--- config.mk ---
export PLATFORM = ihp-sg13g2
export DESIGN_NAME = free_list
export DESIGN_NICKNAME = d
export VERILOG_FILES = /design/src/rtl/free_list.sv
export SDC_FILE = /design/constraint.sdc
export NUM_CORES = 1
export LEC_CHECK = 0
export CORE_MARGIN = 20
export CORE_UTILIZATION = 45
export DETAILED_ROUTE_END_ITERATION = 10
export DONT_BUFFER_PORTS = 1
export GPL_TIMING_DRIVEN = 0
export PLACE_DENSITY = 0.7
export REMOVE_ABC_BUFFERS = 1
export SLEW_MARGIN = 20
export SYNTH_ARGS = -nofsm -noshare
export SYNTH_HDL_FRONTEND = slang
export SYNTH_SLANG_ARGS = --single-unit
--- constraint.sdc ---
create_clock -name clock -period 7.1 [get_ports clock]
set_input_delay 0.71 -clock clock [delete_from_list [all_inputs] [get_ports clock]]
set_output_delay 0.71 -clock clock [all_outputs]
set_load 0.02 [all_outputs]
--- src/rtl/free_list.sv ---
`default_nettype none
// ============================================================================
// Module   : free_list
// Purpose  : Physical-register free list (availability bitmap) for R10K rename;
//            up to N tags handed out per cycle, retire frees and mispredict restore.
// Revision : 1.0 - initial release
// ============================================================================
module free_list #(
   parameter int  N         = 3,
   parameter int  PHYS_REGS = 64,
   parameter int  ARCH_REGS = 32,
   localparam int PRW       = $clog2(PHYS_REGS),
   localparam int CW        = $clog2(PHYS_REGS + 1)
) (
   input  logic                 clock,
   input  logic                 reset,
   input  logic [N-1:0]         alloc_en,
   output logic [N-1:0]         alloc_valid,
   output logic [N*PRW-1:0]     alloc_tag,
   output logic [CW-1:0]        free_count,
   input  logic [PHYS_REGS-1:0] free_mask,
   input  logic                 mispredict,
   input  logic [PHYS_REGS-1:0] restore_mask
);

   localparam logic [PHYS_REGS-1:0] c_init =
      {{(PHYS_REGS-ARCH_REGS){1'b1}}, {ARCH_REGS{1'b0}}};
   localparam logic [PHYS_REGS-1:0] c_tag0 = PHYS_REGS'(1);

   logic [PHYS_REGS-1:0] r_avail;
   logic [PHYS_REGS-1:0] w_taken;
   logic [N-1:0]         w_valid;
   logic [N*PRW-1:0]     w_tag;
   logic [CW-1:0]        w_count;

   // Lane i takes the lowest bit left after lanes 0..i-1 removed theirs.
   always_comb begin
      logic [PHYS_REGS-1:0] w_rem;
      logic [PRW-1:0]       w_pick;
      logic                 w_found;
      w_rem   = r_avail;
      w_taken = '0;
      w_valid = '0;
      w_tag   = '0;
      for (int i = 0; i < N; i++) begin
         w_pick  = '0;
         w_found = 1'b0;
         for (int j = PHYS_REGS - 1; j >= 0; j--) begin
            if (w_rem[j]) begin
               w_pick  = PRW'(j);
               w_found = 1'b1;
            end
         end
         if (w_found && !reset) begin
            w_valid[i]             = 1'b1;
            w_tag[i*PRW +: PRW]    = w_pick;
            w_rem[w_pick]          = 1'b0;
            if (alloc_en[i]) begin
               w_taken[w_pick] = 1'b1;
            end
         end
      end
   end

   always_comb begin
      w_count = '0;
      for (int j = 0; j < PHYS_REGS; j++) begin
         w_count = w_count + CW'(r_avail[j]);
      end
   end

   assign alloc_valid = w_valid;
   assign alloc_tag   = w_tag;
   assign free_count  = reset ? '0 : w_count;

   // Free wins over take on the (illegal) overlap; tag 0 is never made free.
   always_ff @(posedge clock) begin
      if (reset) begin
         r_avail <= c_init & ~c_tag0;
      end else if (mispredict) begin
         r_avail <= restore_mask & ~c_tag0;
      end else begin
         r_avail <= ((r_avail & ~w_taken) | free_mask) & ~c_tag0;
      end
   end

endmodule
`default_nettype wire

-- Yosys cells after proc, flatten, opt, wreduce, memory -nomap -nowiden
Cells that the tools add are included.
- memory bits (read-only): 0
- memories: 0
- latch bits: 0
- logic and storage cells: 492
- register bits after elaboration: 64
- RAM bits: 0
- bits of input ports: 134
- mux-type cells: 406
- reduce and logical (&&, ||, !) cells: 7
- div/mod/pow operators: 0
- order comparisons: 6
- shift-type cells: 0
- multiply operators: 0
- add/subtract/negate cells: 63
- bitwise logic cells: 9
- eq/ne operators: 0
- operators with widths (operator ; count):
    $mux W6 ; 195
    $mux W64 ; 9
    $add A7 B1 Y7 ; 57
    $mux W1 ; 198
    $and A64 B64 Y64 ; 3
    $not A64 Y64 ; 3
    $or A64 B64 Y64 ; 3
    $lt A6 B7 Y1 const B ; 3
    $demux W1 S6 ; 3
    $ge A6 B1 Y1 const B ; 3
    $add A6 B1 Y7 ; 1
    $mux W7 ; 1
    $add A5 B1 Y6 ; 1
    $logic_and A1 B1 Y1 ; 6
    $add A4 B1 Y5 ; 1
    $add A3 B1 Y4 ; 1
    $add A2 B1 Y3 ; 1
    $add A1 B1 Y2 ; 1
    $logic_not A1 Y1 ; 1

-- Depth between registers and ports, before layout
Gate-level depths: netlist of run 1.
- depth in word-level cells: 217
- gate-level depth with buffers: 35
- gate-level depth less buffers: 22

-- Worst setup path after synthesis of run 1
No wires, ideal clock.
- path type: reg2out
- start point: register r_avail[14]
- end point: output free_count[5]
- buffers on the path: 9
- data arrival time: 3.739 ns
- path slack: 2.651 ns
- required time: 6.390 ns
- cell stages (with the launch flop): 31
- cell sequence: dfrbpq_1 -> buf_16 -> or2_1 -> buf_2 -> or4_1 -> nor4_2 -> and2_1 -> a221oi_1 -> buf_2 -> buf_8 -> buf_4 -> buf_2 -> and4_1 -> buf_1 -> a21oi_1 -> or3_1 -> buf_1 -> mux2_1 -> or4_1 -> buf_1 -> xnor2_1 -> xnor2_1 -> xnor2_1 -> nand3_1 -> and2_1 -> xnor2_1 -> a22oi_1 -> nor2_1 -> nand2b_1 -> and3_1 -> a221oi_1
- cells in the longest elaborated chain, start to end: 51
- RTL lines (item ; RTL line ; RTL):
    start: declaration ; 30 ; logic [PHYS_REGS-1:0] r_avail;
    start signal: assignment ; 79 ; r_avail <= c_init & ~c_tag0;
    start signal: assignment ; 81 ; r_avail <= restore_mask & ~c_tag0;
    start signal: assignment ; 83 ; r_avail <= ((r_avail & ~w_taken) | free_mask) & ~c_tag0;
    $add A7 B1 Y7 (50 in a row) ; 68 ; w_count = w_count + CW'(r_avail[j]);
    $mux W7 ; 74 ; assign free_count = reset ? '0 : w_count;
    end: declaration ; 20 ; output logic [CW-1:0] free_count,
Every way passes these cells.

-- Worst setup path in the final report of run 1
- start point: register r_avail[22]
- end point: output alloc_tag[13]
- cells in the longest elaborated chain, start to end: 167
- elaborated cells between the ends (all ways): 322
- classes of those cells: order compare: 4; mux: 309; bitwise: 4; reduce/logical: 5
- RTL lines (item ; RTL line ; RTL):
    $mux W6 (23 in a row) ; 49 ; if (w_rem[j]) begin
    $lt A6 B7 Y1 (not written as such) or $ge A6 B1 Y1 (tied branches) ; 57 ; w_rem[w_pick] = 1'b0;
    $logic_and A1 B1 Y1 (not written as such) ; 57 ;
    $mux W1 (not written as such) ; 57 ;
    $demux W1 S6 ; 57 ;
    $not A64 Y64 (no source line) ; - ;
    $and A64 B64 Y64 (no source line) ; - ;
    $mux W64 * ; 54 ; if (w_found && !reset) begin
    [... 66 more ...] ; - ;
    $mux W1 (not written as such) ; 57 ;
    $demux W1 S6 ; 57 ;
    $not A64 Y64 (no source line) ; - ;
    $and A64 B64 Y64 (no source line) ; - ;
    $mux W64 * ; 54 ;
    $mux W1 (64 in a row) ; 49 ;
    $logic_and A1 B1 Y1 ; 54 ;
    $mux W6 * ; 54 ;
    end: declaration ; 19 ; output logic [N*PRW-1:0] alloc_tag,
Every way passes the cells marked *; elsewhere a longest branch is shown, timed or not.

==> results of run 1 <==
-- routing by layer --
layer / global-route usage (%) / vias to the layer above
Metal2: 31.5 / 8631
Metal4: 4.07 / 328
Metal5: 1.09 / -
Metal3: 22.8 / 2206
Metal1: - / 8267
-- worst max-delay path, delay by kind of cell, from the launching register on --
family	cells	cell delay (ns)
buffers and inverters	13	2.64
AOI/OAI and AO/OA	11	2.28
and+or+nand+nor	7	0.98
DFF	1	0.18
-- stage by stage --
stage / hold slack [ns] / TNS (ns)
detailed placement: 0.430 / -1.37
floorplan: 0.346 / 0
global route: 0.472 / -0.299
finish: 0.467 / -0.00575
global placement: 0.427 / -111.39
CTS: 0.438 / 0
-- cells in the final DEF (no fill, tap or decap), types with 2 or more instances in the layout --
cell and instances:
a21o_1 104, a21oi_1 200, a21oi_2 6, a221oi_1 105, a22oi_1 54, and2_1 69
and3_1 25, and4_1 23, buf_1 193, buf_16 16, buf_2 12, buf_8 2
dfrbpq_1 63, inv_1 94, mux2_1 18, nand2_1 185, nand2_2 6, nand2b_1 75
nand2b_2 2, nand3_1 75, nand3b_1 15, nand4_1 71, nor2_1 254, nor2_2 8
nor2b_1 30, nor2b_2 2, nor3_1 74, nor3_2 8, nor4_1 51, nor4_2 19
o21ai_1 231, or2_1 48, or3_1 17, or4_1 20, tiehi 63, xnor2_1 89
xor2_1 15
-- logic make-up (layout without fill, tap and decap cells) --
group | after synthesis | count (layout)
compound gates | 701 | 701
xor+xnor | 104 | 104
buf+inv | 439 | 319
flops | 63 | 63
mux | 18 | 18
other cells | 2 | 64
simple gates | 1079 | 1079
-- Yosys cell counts (63+ instances only) --
| library cell | number |
|---|---|
| a21o_1 | 104 |
| a21oi_1 | 200 |
| a221oi_1 | 105 |
| and2_1 | 69 |
| buf_1 | 158 |
| buf_2 | 105 |
| dfrbpq_1 | 63 |
| inv_1 | 93 |
| nand2_1 | 187 |
| nand2b_1 | 75 |
| nand3_1 | 75 |
| nand4_1 | 71 |
| nor2_1 | 257 |
| nor3_1 | 74 |
| o21ai_1 | 231 |
| xnor2_1 | 89 |
-- final cells by class --
type / count / area (µm²) / share of cell area [%]
Multi-Input combinational cell: 1902 / 19300 / 75.1
Sequential cell: 63 / 3090 / 12.0
Timing Repair Buffer: 207 / 1550 / 6.03
Clock buffer: 17 / 749 / 2.92
Inverter: 94 / 524 / 2.04
Tie cell: 64 / 464 / 1.81
Clock inverter: 1 / 5.44 / 0.0212
-- power by group --
group / switching [W] / internal [W]
clock network: 0.000143 / 0.000337
logic: 0.00138 / 0.000763
registers: 0.0000207 / 0.000486
total: 0.00155 / 0.00159
-- worst max path at each step --
stage                start            end  cells after the start
2_1_floorplan  r_avail[22]  alloc_tag[12]                     20
3_3_place_gp   r_avail[22]     r_avail[7]                     21
3_5_place_dp   r_avail[63]    r_avail[31]                     28
4_1_cts        r_avail[54]  alloc_tag[12]                     29
5_1_grt        r_avail[22]  alloc_tag[12]                     30
6_report       r_avail[22]  alloc_tag[13]                     31
-- what timing repair did --
action / 4_1_cts / 5_1_grt
setup endpoints to repair: 15 / 38
gates resized for setup: 1 / 11
setup buffers: 8 / 18
pin swaps: 5 / 10
hold endpoints to repair: 0 / 0
==> results by group, run 1 <==
Outcome
  • Outcome: finished, violations left
  • Failing checks: fanout limit, setup timing

Setup path
  • CP startpoint kind: flop
  • Slowest stage delay, CP: 0.34 ns
  • Slowest library cell on the worst path: o21ai_1
  • Critical Path Sink Type: output pin
  • CP arrival: 6.40 ns
  • Worst Path Max Fanout: 8
  • CP Class: flop to output pin
  • Worst R2R Setup Slack: 0.08 ns
  • Worst r2r path cells: 33
  • FF-to-FF End: r_avail[56]
  • FF-to-FF Start: r_avail[22]
  • WP data required: 6.39 ns
  • Dominant cell type by count on the critical path: buf_1

Floorplanning
  • Die X: 283 µm
  • Tapcells: 0
  • Core Region: 0.0577 mm²
  • Io pins: 162
  • Rows: 63
  • Die area: 0.0799 mm²
  • Die Y: 283 µm
  • Initial Utilization: 45.9%

Cells and area
  • Share of layout cells above drive strength 1: 3.66%
  • Largest registers: r_avail (63)
  • Design area: 0.0257 mm²
  • Filler Cells Inserted: 3703
  • Area growth from synthesis to layout: -3.10%
  • Register with the most flip-flops: r_avail
  • Post-layout util: 44.5%
  • Post-layout net count: 2483
  • Number of flip-flops in the largest register: 63
  • Ant. Diodes: 0
  • Non-Filler Instances: 2348

Synthesis
  • Synthesized instance count: 2406
  • Compound-Gate Fraction of Synth Area: 28.1%
  • Number of library cell types mapped by synthesis: 43
  • Largest cells by area after synthesis: dfrbpq_1 12%, o21ai_1 7.9%, nor2_1 7.0%
  • Flops & latches, synth: 63
  • Synth Cell Area: 0.0265 mm²
  • Post-synth top flop: dfrbpq_1
  • Synth top area share: 11.7%
  • Synth area leader: dfrbpq_1
  • Simple logic cell fraction of the synthesized area: 37.7%
  • Avg Inst Size Synth: 11.0 µm²
  • Sequential element share of the synthesized area: 11.7%
  • XOR/XNOR share of the synthesized area: 5.70%
  • Ys Warns: 1
  • Post-synthesis mux area share: 1.23%
  • Largest family of logic cells by synthesized area: simple AND/OR/NAND/NOR gates

Timing
  • Worst slew margin relative to its limit: 64.1%
  • Final setup fails: 1
  • Peak Freq: 0.141 GHz
  • Period utilization: 100%
  • Final worst setup slack: -0.00575 ns
  • Slew @ Worst Pin: 0.901 ns
  • Max-fanout violation count: 1
  • Fin Clk Skew: 0.00542 ns
  • Final Slew Violations: 0
  • Final count of hold timing violations: 0
  • Fin crit period: 7.11 ns

Clock network
  • Clock latency on the worst-skew pair: 0.30 ns
  • H-tree Lvls: 4
  • Cts hold-fix bufs: 0
  • Clock root cell: buf_8
  • CTS buffer count: 17
  • CTS Sinks: 63
  • Clock-pin slew on the worst setup and hold paths: 0.03 ns
  • TritonCTS clock tree: done
  • CTS Buffer Depth: 2

Placed design
  • Port buffer count: 0
  • # placed instances: 2304
  • RD Place Congestion: 0.646
  • Hpwl dp: 76500 µm
  • Place WS: -0.254 ns
  • Placed Area: 0.0246 mm²

Detailed routing
  • First drt pass iteration count: 6
  • Routed Antenna Nets: 0
  • Vias: 19432
  • Starting DRT DRC Count: 2680
  • WL Metal4: 16900 µm
  • Wire length on Metal3: 38500 µm
  • Top Metal Used: Metal5
  • DRC: 0
  • Metal2 WL: 33300 µm
  • Routed WL per cell: 39.5 µm
  • Final wirelength: 92700 µm
  • Vias per std cell: 8.28

Pwr
  • PwrDens: 122 mW/mm²
  • Total power: 0.00313 W
  • Static leakage: 2090 nW
  • VDD IR max: 0.00587 V

GRT
  • First-pass GRT wire length: 132000 µm
  • Total gr overflow: 0
  • Vias in the first global route: 17337
  • Largest net degree at the start of global routing: 99
  • Initial antenna violation count: 0
  • GRT Total Usage: 14.6%

Worst hold path
  • Hold WC Path Type: flop to flop
  • Worst hold endpoint: r_avail[8]
  • Hold Startpoint: r_avail[8]
  • Hold-critical path depth: 2

Job
  • Max-cap violation count: 0
No activity file was read; power rests on OpenSTA's default activity.
==> run 2: changes to the inputs <==
clock period = 8.75 ns   (was 7.1 ns; I/O delays follow)
==> results by group, run 2 (synthesized netlist as in run 1, its figures left out) <==
Floorplanning
  • Core Region: 0.0577 mm²
  • Rows: 63
  • Die area: 0.0799 mm²
  • Die Y: 283 µm
  • Io pins: 162
  • Tapcells: 0
  • Initial Utilization: 45.9%
  • Die X: 283 µm

Clock network
  • CTS Sinks: 63
  • CTS buffer count: 17
  • CTS resizes: 0
  • Clock root cell: buf_8
  • TritonCTS clock tree: done
  • Postcts setup bufs: 0
  • Cts hold-fix bufs: 0
  • Clock-pin slew on the worst setup and hold paths: 0.03 ns
  • H-tree Lvls: 4
  • CTS Buffer Depth: 2
  • Clock latency on the worst-skew pair: 0.30 ns

Cells and area
  • Non-Filler Instances: 2322
  • Area growth from synthesis to layout: -4.10%
  • Most common cell after layout, fill and taps aside: nor2_1
  • Register with the most flip-flops: r_avail
  • Most frequent cells in the layout: 257 x nor2_1, 231 x o21ai_1, 200 x a21oi_1
  • Post-layout net count: 2457
  • Largest registers: r_avail (63)
  • Ant. Diodes: 0
  • Share of layout cells above drive strength 1: 2.84%
  • Number of flip-flops in the largest register: 63

Timing
  • Worst slew margin relative to its limit: 54.8%
  • Fin crit period: 8.03 ns
  • Fin Setup TNS: 0 ns
  • Slew @ Worst Pin: 1.13 ns
  • Final setup fails: 0
  • Final worst setup slack: 0.724 ns
  • Max-fanout violation count: 1
  • Peak Freq: 0.125 GHz
  • Period utilization: 91.7%
  • Final count of hold timing violations: 0
  • RSZ-0062 raised after global routing: false
  • Fin Clk Skew: 0.0150 ns
  • Final Slew Violations: 0

Worst hold path
  • Worst hold endpoint: r_avail[43]
  • Hold-critical path depth: 3
  • Hold Startpoint: r_avail[43]
  • Hold WC Path Type: flop to flop

Placed design
  • Place WS: 1.39 ns
  • RD Place Congestion: 0.646
  • Port buffer count: 0
  • Hpwl dp: 76500 µm
  • # placed instances: 2304

GRT
  • Total gr overflow: 0
  • Largest net degree at the start of global routing: 99
  • First-pass GRT wire length: 132000 µm
  • Initial antenna violation count: 0
  • Vias in the first global route: 17300
  • GRT Total Usage: 14.5%

Job
  • Max-cap violation count: 0

Setup path
  • Worst Path Max Fanout: 8
  • CP Class: flop to output pin
  • Crit path max-delay family: simple AND/OR/NAND/NOR gates
  • Slowest stage delay, CP: 0.44 ns
  • Bufs and invs on worst path: 9
  • CP arrival: 7.15 ns
  • WP data required: 7.88 ns
  • FF-to-FF Start: r_avail[54]
  • Dominant cell type by count on the critical path: buf_1
  • Worst R2R Setup Slack: 1.05 ns
  • FF-to-FF End: r_avail[7]
  • Worst r2r path cells: 30
  • CP startpoint kind: flop
  • Slowest library cell on the worst path: nand2_1
  • Critical Path Sink Type: output pin

Pwr
  • VDD IR max: 0.00198 V
  • PwrDens: 100 mW/mm²
  • Static leakage: 2100 nW

Detailed routing
  • Final wirelength: 92300 µm
  • Vias: 19375
  • Routed WL per cell: 39.8 µm
  • First drt pass iteration count: 6
  • Starting DRT DRC Count: 2568
  • Routed Antenna Nets: 0
  • Vias per std cell: 8.34
  • DRC: 0

Outcome
  • Outcome: finished, violations left
  • Failing checks: fanout limit
run 2: cell count changes in the layout (fill, tap and decap cells not counted), sizes merged:
| cell | delta |
|---|---|
| buf | -26 |
run 2: routing by layer:
metal   track usage [%]  vias up  routed length, µm
Metal4             4.29      382              16800
Metal5             1.01        -               3740
Metal1                -     8222                  -
Metal3             22.8     2176              38800
Metal2             31.3     8595              32900
run 2: layout make-up:
cell class / count / area [µm²]
multi-input combinational: 1902 / 19300
sequential: 63 / 3090
timing repair buffer: 181 / 1310
tie: 64 / 464
fill: 3724 / 32300
inverter: 94 / 524
clock buffer: 17 / 749
clock inverter: 1 / 5.44
run 2: where the power goes:
group	internal (W)	total (W)	switching [W]
Clock	0.000274	0.000393	0.000117
Combinational	0.000614	0.00174	0.00112
Sequential	0.000394	0.000411	0.0000171
Total	0.00128	0.00254	0.00126
run 2: stage by stage:
step           power [W]  util, %  hold WS, ns  cell area (µm²)
2_1_floorplan    0.00171        -        0.346            23300
3_3_place_gp     0.00202     40.4        0.427            23300
3_5_place_dp     0.00213     42.7        0.430            24600
4_1_cts          0.00252     44.0        0.439            25400
5_1_grt          0.00272     44.0        0.473            25400
6_report         0.00254     44.0        0.469            25400
run 2: worst max-delay path by stage:
stage | start | endpoint | slack, ns | cells past startpoint
after detailed placement | r_avail[63] | alloc_tag[12] | 1.39 | 27
after global placement | r_avail[22] | r_avail[7] | -0.49 | 21
final | r_avail[54] | alloc_tag[12] | 0.72 | 29
after global routing | r_avail[63] | alloc_tag[12] | 0.50 | 27
after floorplan | r_avail[22] | alloc_tag[12] | 2.78 | 20
after CTS | r_avail[63] | alloc_tag[12] | 1.06 | 27
run 2: worst min-delay path: stages, from the launching register on:
cell      delay [ns]
dfrbpq_1        0.23
o21ai_1         0.07
a21o_1          0.08
a221oi_1        0.06
==> run 3: changes to the inputs <==
MAX_ROUTING_LAYER = Metal4   (was not set)
==> results by group, run 3 (synthesized netlist as in run 1, its figures left out) <==
Detailed routing
  • Vias: 19393
  • Starting DRT DRC Count: 3147
  • DRC: 0
  • First drt pass iteration count: 10
  • Metal2 WL: 33600 µm
  • Final wirelength: 93000 µm
  • WL Metal4: 17000 µm
  • Routed Antenna Nets: 0
  • Vias per std cell: 8.35
  • Routed WL per cell: 40.1 µm
  • Wire length on Metal3: 42400 µm

Placed design
  • Port buffer count: 0
  • RD Place Congestion: 0.817
  • Placed Area: 0.0246 mm²
  • Hpwl dp: 76600 µm
  • Place WS: 1.35 ns

Timing
  • Final worst setup slack: 0.452 ns
  • RSZ-0062 raised after global routing: false
  • Fin Clk Skew: 0.0111 ns
  • Peak Freq: 0.121 GHz
  • Slew @ Worst Pin: 1.23 ns
  • Max-fanout violation count: 1
  • Final Slew Violations: 0
  • Fin crit period: 8.30 ns
  • Final count of hold timing violations: 0
  • Fin Setup TNS: 0 ns
  • Worst slew margin relative to its limit: 50.9%
  • Final setup fails: 0
  • Period utilization: 94.8%

Setup path
  • CP startpoint kind: flop
  • FF-to-FF Start: r_avail[48]
  • Worst r2r path cells: 26
  • FF-to-FF End: r_avail[7]
  • Worst Path Max Fanout: 8
  • CP Class: flop to output pin
  • WP data required: 7.88 ns
  • Critical Path Sink Type: output pin
  • Worst R2R Setup Slack: 0.67 ns
  • CP arrival: 7.42 ns

Cells and area
  • Largest registers: r_avail (63)
  • Area growth from synthesis to layout: -4.07%
  • Most common cell after layout, fill and taps aside: nor2_1
  • Number of flip-flops in the largest register: 63
  • Design area: 0.0254 mm²
  • Post-layout net count: 2458
  • Ant. Diodes: 0
  • Register with the most flip-flops: r_avail
  • Share of layout cells above drive strength 1: 2.84%
  • Most frequent cells in the layout: 257 x nor2_1, 231 x o21ai_1, 200 x a21oi_1
  • Post-layout util: 44.0%

Clock network
  • Postcts setup bufs: 0
  • TritonCTS clock tree: done
  • CTS Sinks: 63
  • Clock root cell: buf_8
  • CTS buffer count: 17
  • Clock-pin slew on the worst setup and hold paths: 0.03 ns
  • Cts hold-fix bufs: 0
  • CTS Buffer Depth: 2
  • Clock latency on the worst-skew pair: 0.30 ns
  • CTS resizes: 0
  • H-tree Lvls: 4

GRT
  • Initial antenna violation count: 0
  • Vias in the first global route: 17601
  • GRT Total Usage: 20.2%
  • Largest net degree at the start of global routing: 99
  • Total gr overflow: 0
  • First-pass GRT wire length: 134000 µm

Outcome
  • Failing checks: fanout limit
  • Outcome: finished, violations left

Pwr
  • Reg power frac: 16.3%
  • Logic pwr share: 68.2%
  • Cell Int Power: 0.00128 W
  • Switching share of power: 49.3%
  • Static leakage: 2070 nW
  • Clk pwr share: 15.5%
  • VDD IR max: 0.00223 V
  • NetSw: 0.00125 W
  • PwrDens: 99.7 mW/mm²
  • Total power: 0.00253 W

Worst hold path
  • Hold WC Path Type: flop to flop
  • Hold-critical path depth: 2
  • Hold Startpoint: r_avail[8]
  • Worst hold endpoint: r_avail[8]

Floorplanning
  • Die area: 0.0799 mm²
  • Rows: 63
  • Core Region: 0.0577 mm²
  • Die X: 283 µm
  • Io pins: 162
  • Die Y: 283 µm
  • Tapcells: 0
  • Initial Utilization: 45.9%

Job
  • Max-cap violation count: 0
[run 3: cell count changes in the layout (fill, tap and decap cells not counted)]
cell,change
buf_1,+1
[run 3: worst max-delay path, cell delays in order (launching register included)]
cell and delay (ns):
dfrbpq_1 0.22, buf_1 0.23, nor2_1 0.27, nand3b_1 0.15, a221oi_1 0.35, o21ai_1 0.35
nand2_2 0.09, buf_1 0.25, nand3_1 0.50, buf_1 0.33, o21ai_1 0.37, a21o_1 0.22
a221oi_1 0.18, a221oi_1 0.36, o21ai_1 0.25, buf_1 0.23, buf_1 0.20, o21ai_1 0.58
nand4_1 0.31, a221oi_1 0.34, nand4_1 0.18, a21oi_1 0.24, o21ai_1 0.12, a21oi_1 0.26
buf_1 0.33, nor2_1 0.20
[run 3: metrics by stage]
| stage | cells | hold WS, ns |
|---|---|---|
| 3_5_place_dp | 2305 | 0.439 |
| 3_3_place_gp | 2123 | 0.423 |
| 2_1_floorplan | 2123 | 0.346 |
| 5_1_grt | 2323 | 0.484 |
| 6_report | 2323 | 0.494 |
| 4_1_cts | 2323 | 0.448 |
[run 3: layout make-up]
class / instances / area (µm²)
Inverter: 94 / 524
Timing Repair Buffer: 182 / 1320
Fill cell: 3800 / 32300
Clock buffer: 17 / 749
Clock inverter: 1 / 5.44
Multi-Input combinational cell: 1902 / 19300
Tie cell: 64 / 464
Sequential cell: 63 / 3090
[run 3: worst max-delay path by stage]
stage / start / to / slack, ns / depth (start not counted)
detailed placement: r_avail[54] / r_avail[7] / 1.35 / 28
CTS: r_avail[54] / alloc_tag[13] / 1.02 / 27
finish: r_avail[48] / alloc_tag[13] / 0.45 / 25
global route: r_avail[61] / alloc_tag[13] / 0.40 / 26
floorplan: r_avail[22] / alloc_tag[12] / 2.78 / 20
global placement: r_avail[22] / r_avail[7] / -0.53 / 21
[run 3: power by group through the flow]
stage | Clock, W | Sequential [W] | Combinational (W)
floorplan | 0 | 0.000420 | 0.00129
global placement | 0 | 0.000442 | 0.00157
detailed placement | 0 | 0.000413 | 0.00169
CTS | 0.000391 | 0.000410 | 0.00170
global route | 0.000404 | 0.000412 | 0.00188
finish | 0.000392 | 0.000413 | 0.00173
[run 3: per-layer routing]
layer / share of wire [%] / track usage, %
Metal2: 36 / 32.3
Metal3: 46 / 23.9
Metal4: 18 / 3.51
Metal5: 0 / -
